==> src/rtl/stream_width_converter.sv <==
// Packs narrow words into wide ones or splits wide words into slices, little-endian; output registered (latency 1).
// Backpressure: upsize stalls input only on the completing word; downsize refills on the last slice.
module stream_width_converter #(
  parameter int IN_WIDTH  = 16,
  parameter int OUT_WIDTH = 32
) (
  input  logic                 ap_clk,
  input  logic                 ap_rst_n,
  input  logic [IN_WIDTH-1:0]  in0_V_V_TDATA,
  input  logic                 in0_V_V_TVALID,
  output logic                 in0_V_V_TREADY,
  output logic [OUT_WIDTH-1:0] out_V_V_TDATA,
  output logic                 out_V_V_TVALID,
  input  logic                 out_V_V_TREADY
);

  logic in_fire;
  logic out_fire;

  assign in_fire  = in0_V_V_TVALID && in0_V_V_TREADY;
  assign out_fire = out_V_V_TVALID && out_V_V_TREADY;

  if (OUT_WIDTH > IN_WIDTH) begin : g_up
    localparam int RATIO = OUT_WIDTH / IN_WIDTH;
    localparam int CW    = $clog2(RATIO);
    localparam int PW    = OUT_WIDTH - IN_WIDTH;
    localparam logic [CW-1:0] LAST = CW'(RATIO - 1);

    logic [CW-1:0] count;
    logic [PW-1:0] partial;
    logic          last_word;

    assign last_word      = (count == LAST);
    assign in0_V_V_TREADY = ap_rst_n && !(last_word && out_V_V_TVALID && !out_V_V_TREADY);

    always_ff @(posedge ap_clk or negedge ap_rst_n) begin
      if (!ap_rst_n) begin
        count          <= '0;
        partial        <= '0;
        out_V_V_TDATA  <= '0;
        out_V_V_TVALID <= 1'b0;
      end else begin
        if (out_fire) out_V_V_TVALID <= 1'b0;
        if (in_fire) begin
          if (last_word) begin
            out_V_V_TDATA  <= {in0_V_V_TDATA, partial};
            out_V_V_TVALID <= 1'b1;
            count          <= '0;
            partial        <= '0;
          end else begin
            // Shift toward the LSB so the earliest word ends up in the lowest slice.
            partial <= (partial >> IN_WIDTH) | (PW'(in0_V_V_TDATA) << (PW - IN_WIDTH));
            count   <= count + CW'(1);
          end
        end
      end
    end
  end else if (IN_WIDTH > OUT_WIDTH) begin : g_down
    localparam int RATIO = IN_WIDTH / OUT_WIDTH;
    localparam int CW    = $clog2(RATIO);
    localparam int HW    = IN_WIDTH - OUT_WIDTH;
    localparam logic [CW-1:0] LAST = CW'(RATIO - 1);

    logic [CW-1:0] idx;
    logic [HW-1:0] hold;
    logic          last_slice;

    assign last_slice     = (idx == LAST);
    assign in0_V_V_TREADY = ap_rst_n && (!out_V_V_TVALID || (last_slice && out_V_V_TREADY));

    // hold keeps the slices not yet moved into the output register.
    always_ff @(posedge ap_clk or negedge ap_rst_n) begin
      if (!ap_rst_n) begin
        idx            <= '0;
        hold           <= '0;
        out_V_V_TDATA  <= '0;
        out_V_V_TVALID <= 1'b0;
      end else if (in_fire) begin
        out_V_V_TDATA  <= in0_V_V_TDATA[OUT_WIDTH-1:0];
        hold           <= in0_V_V_TDATA[IN_WIDTH-1:OUT_WIDTH];
        idx            <= '0;
        out_V_V_TVALID <= 1'b1;
      end else if (out_fire) begin
        if (last_slice) begin
          out_V_V_TVALID <= 1'b0;
          idx            <= '0;
        end else begin
          out_V_V_TDATA <= hold[OUT_WIDTH-1:0];
          hold          <= hold >> OUT_WIDTH;
          idx           <= idx + CW'(1);
        end
      end
    end
  end else begin : g_eq
    assign in0_V_V_TREADY = ap_rst_n && (!out_V_V_TVALID || out_V_V_TREADY);

    always_ff @(posedge ap_clk or negedge ap_rst_n) begin
      if (!ap_rst_n) begin
        out_V_V_TDATA  <= '0;
        out_V_V_TVALID <= 1'b0;
      end else if (in_fire) begin
        out_V_V_TDATA  <= in0_V_V_TDATA;
        out_V_V_TVALID <= 1'b1;
      end else if (out_fire) begin
        out_V_V_TVALID <= 1'b0;
      end
    end
  end

endmodule

==> config.mk <==
export PLATFORM = asap7
export DESIGN_NAME = stream_width_converter
export DESIGN_NICKNAME = d
export VERILOG_FILES = /design/src/rtl/stream_width_converter.sv
export SDC_FILE = /design/constraint.sdc
export NUM_CORES = 1
export LEC_CHECK = 0
export BUFFER_PORTS_ARGS = -buffer_cell BUFx2_ASAP7_75t_R
export CORE_UTILIZATION = 55
export CORNER = TC
export DETAILED_ROUTE_END_ITERATION = 12
export PLACE_DENSITY_LB_ADDON = 0.3
export SYNTH_ARGS = -nofsm -noshare
export SYNTH_HDL_FRONTEND = slang
export SYNTH_SLANG_ARGS = --single-unit
==> constraint.sdc <==
# times in ps, capacitances in fF
create_clock -name ap_clk -period 290 [get_ports ap_clk]
set_input_delay 0 -clock ap_clk [delete_from_list [all_inputs] [get_ports ap_clk]]
set_output_delay 0 -clock ap_clk [all_outputs]
set_load 1 [all_outputs]
Word-level counts from Yosys, hierarchy flattened
Cells that the tools add are included.
W data, S select, Z words.
{"block": "classes", "n_addsub": 1, "n_reduce_logical": 8, "n_mux": 5}
{"cell": "$mux W16", "n": 1}
{"cell": "$logic_and A1 B1 Y1", "n": 5}
{"cell": "$mux W1", "n": 4}
{"cell": "$logic_not A1 Y1", "n": 2}
{"cell": "$reduce_and A2 Y1", "n": 1}
{"cell": "$add A1 B1 Y1 const B", "n": 1}
{"block": "word_totals", "wordCells": 18, "regBits": 50, "output_inout_bits": 34}

Longest topological paths before layout
Gate-level depths: netlist (run 1).
{"block": "logic_depth", "depth_word": 6, "ltp_mapped": 6, "mapped_depth_nobuf": 3}

Least setup slack after synthesis (run 1)
OpenSTA, ideal clock, no wires.
{"block": "synth_path", "path_type": "register to register", "startpoint": "register g_up.count", "endpoint": "register g_up.partial[10]", "t_required_ps": 271.3, "synth_period_minus_slack_ps": 217.1, "path_buffers": 2, "setup_ps": 18.7, "path_slack_ps": 72.9, "stages_incl_launch_ff": 6, "t_arrival_ps": 198.4, "path_cell_list": "DFFASRHQNx1 BUFx3 OR3x1 NAND3x2 BUFx4f AO21x2"}
{"block": "synth_between", "elab_chain_len": 5, "elab_cells_between_ends": 6, "cone_classes": "mux: 1; reduce/logical: 5"}
{"element": "start: declaration", "line_no": "29", "source": "logic [CW-1:0] count;"}
{"element": "start signal: assignment", "line_no": "53", "source": "count <= count + CW'(1);"}
{"element": "$logic_and A1 B1 Y1 (2 in a row)", "line_no": "34", "source": "assign in0_V_V_TREADY = ap_rst_n && !(last_word && out_V_V_TVALID && !out_V_V_TREADY);"}
{"element": "$logic_not A1 Y1", "line_no": "34"}
{"element": "$logic_and A1 B1 Y1", "line_no": "34"}
{"element": "$logic_and A1 B1 Y1", "line_no": "20", "source": "assign in_fire = in0_V_V_TVALID && in0_V_V_TREADY;"}
{"element": "end signal: assignment", "line_no": "52", "source": "partial <= (partial >> IN_WIDTH) | (PW'(in0_V_V_TDATA) << (PW - IN_WIDTH));"}
{"element": "end: declaration", "line_no": "30", "source": "logic [PW-1:0] partial;"}
Several ways; a longest one is shown, not always the timed one.
A chain may end at the register's enable or synchronous reset.

Worst setup path after layout (run 1)
{"block": "layout_path", "startpoint": "register out_V_V_TVALID", "endpoint": "register out_V_V_TDATA[25]"}
{"block": "layout_between", "elab_chain_len": 6}
{"element": "start: declaration", "line_no": "13", "source": "output logic out_V_V_TVALID,"}
{"element": "start signal: assignment", "line_no": "41", "source": "out_V_V_TVALID <= 1'b0;"}
{"element": "start signal: assignment", "line_no": "43", "source": "if (out_fire) out_V_V_TVALID <= 1'b0;"}
{"element": "start signal: assignment", "line_no": "47", "source": "out_V_V_TVALID <= 1'b1;"}
{"element": "$logic_and A1 B1 Y1 (2 in a row)", "line_no": "34"}
{"element": "$logic_not A1 Y1", "line_no": "34"}
{"element": "$logic_and A1 B1 Y1", "line_no": "34"}
{"element": "$logic_and A1 B1 Y1", "line_no": "20"}
{"element": "$reduce_and A2 Y1 (no source line)"}
{"element": "end signal: assignment", "line_no": "46", "source": "out_V_V_TDATA <= {in0_V_V_TDATA, partial};"}
{"element": "end: declaration", "line_no": "12", "source": "output logic [OUT_WIDTH-1:0] out_V_V_TDATA,"}
No other way between the ends.

==> impl_metrics.env, run 1 <==
export IMPL_place_hpwl_um=423.3
export IMPL_grt_pass1_wl_mm=1.053
export IMPL_ios=54
export IMPL_p_sw_mw=0.2647
export IMPL_tightest_slew_ps=137.0
export IMPL_grt_ovfl_total=0
export IMPL_numCtsBuffers=5
export IMPL_port_buffers=53
export IMPL_r2r_cells=4
export IMPL_cp_slowest_cell="DFFASRHQNx1"
export IMPL_m4WireLength_um=84
export IMPL_hold_ws_ps=1.294
export IMPL_intPower_mw=0.5397
export IMPL_end_kind="register"
export IMPL_vias_per_cell=5.990
export IMPL_peakVddDrop_v=0.003961
export IMPL_drc_errors=0
export IMPL_grt_max_degree=67
export IMPL_first_global_vias=2321
export IMPL_insertion_delay_ps=55
export IMPL_seq_power_share_pct=43.0
export IMPL_post_cts_resized=0
export IMPL_ant_nets=0
export IMPL_cts_tree="built"
export IMPL_multiInputGateArea_sq_um=10.19
export IMPL_clockPowerShare_pct=10.3
export IMPL_die_h_um=9.770
export IMPL_area_growth_syn_to_layout_pct=29.50
export IMPL_min_period_ps=260.5
export IMPL_mappedNetlistArea_sq_um=33.21
export IMPL_r2r_end="out_V_V_TDATA[25]"
export IMPL_cp_startpoint="out_V_V_TVALID"
export IMPL_final_nets=379
export IMPL_crit_required_ps=330
export IMPL_critPathLaunchType="register"
export IMPL_synth_area_leaders="DFFASRHQNx1 57%, AO21x1 7.1%, INVx1 6.6%, AO21x2 6.5%, OA21x2 5.2%"
export IMPL_core_area_sq_um=58.38
export IMPL_swShare_pct=32.90
export IMPL_cts_num_sinks=50
export IMPL_fillCellCount=301
export IMPL_slowest_delay_ps=80
export IMPL_wl_m3_um=309
export IMPL_r2r_start="out_V_V_TVALID"
export IMPL_drt_total_wl_um=643
export IMPL_power_density_nw_per_um2=18700
export IMPL_synthCells=221
export IMPL_cap_violations=0
export IMPL_m2_length_um=222
export IMPL_timing_fmax_mhz=3839
export IMPL_rrSetupSlack_ps=30
export IMPL_rows=28
export IMPL_critPathKind="reg -> reg"
export IMPL_cts_root_buf="BUFx2"
export IMPL_drive_gt1_share_pct=41.50
export IMPL_dr_pass1_iters=3
export IMPL_path_max_fanout=33
export IMPL_worstPathCellList="OA211x2, NAND2x2, OA21x2, BUFx2"
export IMPL_drv_slew=0
export IMPL_numPlacedInstances=367
export IMPL_endpoint="out_V_V_TDATA[25]"
export IMPL_setup_ws_ps=29.54
export IMPL_wl_per_cell_um=1.549
export IMPL_clk_path_buf_depth=2
export IMPL_ys_seq_area_share_pct=57.07
export IMPL_antenna_cells=0
export IMPL_yosys_area_top_type="DFFASRHQNx1"
export IMPL_grt_usage_pct=8.439
export IMPL_pwr_share_comb_pct=46.7
export IMPL_synth_seq_cells=50
export IMPL_syn_avg_cell_area_sq_um=0.1503
export IMPL_gpl_final_weighted_congestion=0.5402
export IMPL_finalHoldViolCount=0
export IMPL_hold_buffers=41
export IMPL_dr_first_iter_drc_count=76
export IMPL_maxSlewHeadroom_pct=57.20
export IMPL_hp_class="in -> async"
export IMPL_vias=2486
export IMPL_die_area_sq_um=95.45
export IMPL_synth_top_area_share_pct=57.07
export IMPL_outcome="finished, final reports clean"
export IMPL_tns_ps=0
export IMPL_htree_num_levels=2
export IMPL_dp_slack_ps=48.52
export IMPL_start_util_pct=56.89
export IMPL_cts_setup_buffers=0
export IMPL_arrival_ps=301
export IMPL_p_leak_nw=26.71
export IMPL_clk_transition_reported_paths_ps=41
export IMPL_seqCellArea_sq_um=18.95
export IMPL_fin_crit_sh_pct=89.81
export IMPL_rsz0062_at_grt="false"
export IMPL_fin_cells=415
export IMPL_fin_skew_ps=4.903
export IMPL_die_x_um=9.770
export IMPL_finalSetupViolations=0
export IMPL_yosys_warnings=1
export IMPL_synth_cell_types=19
==> per-layer routing <==
metal,GRT usage [%],share of wire (%)
M2,18.89,35
M5,2.969,4.2
M6,0,0
M7,0,0
M3,16.28,48
M4,3.519,13
==> layout by cell type, fill, tap and decap left out, types with 4 or more instances in the layout <==
cell	count
TIEHIx1	50
BUFx2	101
AO21x2	21
AND3x1	15
AND4x1	16
OA21x2	17
DFFASRHQNx1	50
INVx1	50
BUFx3	4
AO21x1	27
==> kinds of logic (layout without fill, tap and decap cells) <==
| kind of cell | Yosys count | count (layout) | synth area share (%) |
|---|---|---|---|
| AO/OA/AOI/OAI | 67 | 67 | 19.49 |
| XOR/XNOR | 1 | 1 | 0.4829 |
| buffers and inverters | 67 | 156 | 12.12 |
| flip-flops | 50 | 50 | 57.07 |
| other | 1 | 50 | 0.1317 |
| AND/OR/NAND/NOR | 35 | 35 | 10.71 |
==> Yosys cell counts <==
cell         count
AND3x1          15
OR3x1            1
AO21x2          21
BUFx3            2
AND2x2           1
OAI21x1          1
OA21x2          17
NAND3x2          1
BUFx2            6
AO21x1          27
BUFx4f           3
INVx1           50
OA211x2          1
AND4x1          16
XNOR2x2          1
DFFASRHQNx1     50
TIEHIx1          1
BUFx6f           6
NAND2x2          1
==> final cells by class <==
cell class,count,area share (%)
Multi-Input combinational cell,103,23.69
Clock buffer,7,1.186
Tap cell,56,3.797
Timing Repair Buffer,99,17.08
Sequential cell,50,44.07
Tie cell,50,5.085
Inverter,50,5.085
==> power groups by stage <==
stage / clock network [mW] / logic (mW) / registers [mW]
finish: 0.0828 / 0.376 / 0.346
global route: 0.0878 / 0.396 / 0.350
CTS: 0.0830 / 0.377 / 0.346
detailed placement: 0 / 0.364 / 0.353
global placement: 0 / 0.360 / 0.352
floorplan: 0 / 0.273 / 0.347
==> through the flow <==
step	cell area, sq um	util [%]	power, mW
after floorplan	35.36	-	0.6198
after global placement	39.51	67.68	0.7115
after detailed placement	39.51	67.68	0.7175
after CTS	43.01	73.68	0.8064
after global routing	43.01	73.68	0.8341
final	43.01	73.68	0.8044
==> flip-flops by register name, indices dropped and copies added, names as in the netlist <==
name and flops:
g_up.count 1, out_V_V_TVALID 1, g_up.partial 16, out_V_V_TDATA 32
==> how the worst min path moves through the flow <==
| stage | start | slack [ps] | cells past startpoint | endpoint |
|---|---|---|---|---|
| final | ap_rst_n | 1 | 5 | out_V_V_TDATA[10] |
| after global placement | out_V_V_TREADY | 17 | 2 | out_V_V_TVALID |
| after CTS | in0_V_V_TDATA[12] | 5 | 5 | out_V_V_TDATA[28] |
| after detailed placement | out_V_V_TREADY | 17 | 2 | out_V_V_TVALID |
| after floorplan | ap_rst_n | -21 | 0 | g_up.count |
| after global routing | in0_V_V_TDATA[12] | 2 | 5 | out_V_V_TDATA[28] |
==> worst max-delay path: cells and delay by family, from the launching register on <==
kind / cells / cell delay (ps)
AO/OA/AOI/OAI: 2 / 85
buffers and inverters: 1 / 18
AND/OR/NAND/NOR: 1 / 60
flip-flops: 1 / 80
No activity file was read; power rests on OpenSTA's default activity.
==> inputs of run 2 (changes only) <==
clock period = 260 ps   (was 290 ps; I/O delays follow)
==> run 2 against run 1 <==
The run now ends with negative hold slack unresolved. Worst setup slack got worse by 20 ps. Sequential share of layout area decreased by 0.46 points. Register-to-register slack got worse by 20 ps. Combinational power increased by 12%. Clock skew increased by 1.0 ps. Total power increased by 15%. Final cell count increased by 0.48%. Non-clock buffer count increased by 1. Die area unchanged. Count of clock-buffer cells in the layout increased by 1. Critical path depth decreased by 1. Largest cell class unchanged.
==> impl_metrics.env, run 2 (synthesis results as in run 1) <==
export IMPL_outcome="finished with violations"
export IMPL_violations="negative hold slack"
export IMPL_area_growth_syn_to_layout_pct=30.86
export IMPL_grt_max_degree=45
export IMPL_m2_length_um=229
export IMPL_largest_register_ffs=32
export IMPL_arrival_ps=290
export IMPL_crit_required_ps=299
export IMPL_cts_tree="built"
export IMPL_largest_register="out_V_V_TDATA"
export IMPL_slowest_delay_ps=80
export IMPL_vias=2491
export IMPL_final_common_cell="BUFx2"
export IMPL_drv_slew=0
export IMPL_die_area_sq_um=95.45
export IMPL_timing_fmax_mhz=3986
export IMPL_hold_ws_ps=-0.7951
export IMPL_cp_startpoint="out_V_V_TVALID"
export IMPL_rrSetupSlack_ps=9
export IMPL_mostFrequentLayoutCells="100 x BUFx2, 50 x INVx1, 50 x DFFASRHQNx1, 50 x TIEHIx1, 27 x AO21x1"
export IMPL_fin_skew_ps=5.923
export IMPL_p_leak_nw=27.39
export IMPL_core_area_sq_um=58.38
export IMPL_power_density_nw_per_um2=21280
export IMPL_path_max_fanout=33
export IMPL_clockPowerShare_pct=13.0
export IMPL_insertion_delay_ps=56
export IMPL_start_util_pct=56.89
export IMPL_swShare_pct=32.05
export IMPL_critPathBufInv=0
export IMPL_port_buffers=53
export IMPL_drive_gt1_share_pct=41.83
export IMPL_place_hpwl_um=394.6
export IMPL_dr_first_iter_drc_count=65
export IMPL_maxSlewHeadroom_pct=41.61
export IMPL_drc_errors=0
export IMPL_worstPathCellList="OA211x2, NAND2x2, OA21x2"
export IMPL_wl_m3_um=305
export IMPL_cp_slowest_cell="DFFASRHQNx1"
export IMPL_seq_power_share_pct=41.4
export IMPL_ios=54
export IMPL_antenna_cells=0
export IMPL_grt_usage_pct=8.529
export IMPL_r2r_start="out_V_V_TVALID"
export IMPL_cts_num_sinks=50
export IMPL_grt_pass1_wl_mm=1.055
export IMPL_m4WireLength_um=84
export IMPL_grt_ovfl_total=0
export IMPL_die_h_um=9.770
export IMPL_gpl_final_weighted_congestion=0.5307
export IMPL_drt_total_wl_um=644
export IMPL_tns_ps=0
export IMPL_finalHoldViolCount=1
export IMPL_clk_path_buf_depth=2
export IMPL_rsz0062_at_grt="false"
export IMPL_vias_per_cell=5.974
export IMPL_end_kind="register"
export IMPL_tightest_slew_ps=186.8
export IMPL_critPathLaunchType="register"
export IMPL_rows=28
export IMPL_intPower_mw=0.6284
export IMPL_p_sw_mw=0.2964
export IMPL_ant_nets=0
export IMPL_peakVddDrop_v=0.005588
export IMPL_cap_violations=0
export IMPL_min_period_ps=250.9
export IMPL_pwr_share_comb_pct=45.6
export IMPL_first_global_vias=2271
export IMPL_clk_transition_reported_paths_ps=43
export IMPL_hp_class="in -> async"
export IMPL_crit_family="compound AO/OA/AOI/OAI gates"
export IMPL_fillCellCount=310
export IMPL_top_regs="out_V_V_TDATA x32, g_up.partial x16"
export IMPL_critPathKind="reg -> reg"
export IMPL_finalSetupViolations=0
export IMPL_numCtsBuffers=5
export IMPL_wl_per_cell_um=1.544
export IMPL_final_nets=380
export IMPL_htree_num_levels=2
export IMPL_cts_root_buf="BUFx2"
export IMPL_dr_pass1_iters=3
export IMPL_die_x_um=9.770
export IMPL_post_cts_resized=0
export IMPL_fin_crit_sh_pct=96.48
## run 2: changes by cell type in the layout (fill, tap and decap cells not counted)
cell / before / now
BUFx10: 0 / 2
BUFx2: 101 / 100
BUFx8: 0 / 1
BUFx6f: 1 / 0
BUFx3: 4 / 5
## run 2: final timing paths
path | to | depth (start not counted)
worst max register to register | out_V_V_TDATA[15] | 3
max in group asynchronous | g_up.partial[7] | 6
min in group ap_clk | g_up.partial[4] | 5
worst min register to register | out_V_V_TDATA[5] | 2
worst max-delay path | out_V_V_TDATA[15] | 3
worst min-delay path | out_V_V_TDATA[15] | 5
## run 2: area by class of cell
cell class	count	area [sq um]	share of cell area, %
flip-flops and latches	50	18.95	43.61
inverters	50	2.187	5.032
clock buffers	8	0.8165	1.879
multi-input cells	103	10.19	23.45
well taps	56	1.633	3.757
repair buffers	100	7.494	17.24
tie cells	50	2.187	5.032
## run 2: worst min-delay path, cell delays in order
cell    delay (ps)
BUFx2           13
BUFx2           15
BUFx2           18
BUFx2           19
BUFx10          24
## run 2: stage by stage
step,instance area [sq um],worst slack [ps],instances,power (mW),util [%]
2_1_floorplan,35.36,42.86,270,0.6913,-
3_3_place_gp,39.66,26.88,368,0.7983,67.93
3_5_place_dp,39.66,23.40,368,0.8021,67.93
4_1_cts,43.46,15.02,417,0.9271,74.45
5_1_grt,43.46,4.783,417,0.9584,74.45
6_report,43.46,9.149,417,0.9248,74.45
## run 2: metal layers
layer	vias up	share of wire [%]	GRT usage, %
M1	938	-	-
M2	1310	36	20.08
M3	209	47	16.15
M4	34	13	2.933
M5	0	3.9	2.969
M6	0	0	0
M7	-	0	0
## run 2: power by group through the flow
stage	logic, mW	registers (mW)	clock network, mW
after floorplan	0.305	0.387	0
after global placement	0.408	0.390	0
after detailed placement	0.410	0.392	0
after CTS	0.424	0.383	0.120
after global routing	0.445	0.387	0.126
final	0.422	0.383	0.120
## run 2: timing repair
| action | 4_1_cts | 5_1_grt |
|---|---|---|
| setup buffers | 0 | 0 |
| hold endpoints to repair | 83 | 0 |
| endpoints found under the setup margin | 0 | 0 |
| hold buffers | 41 | 0 |
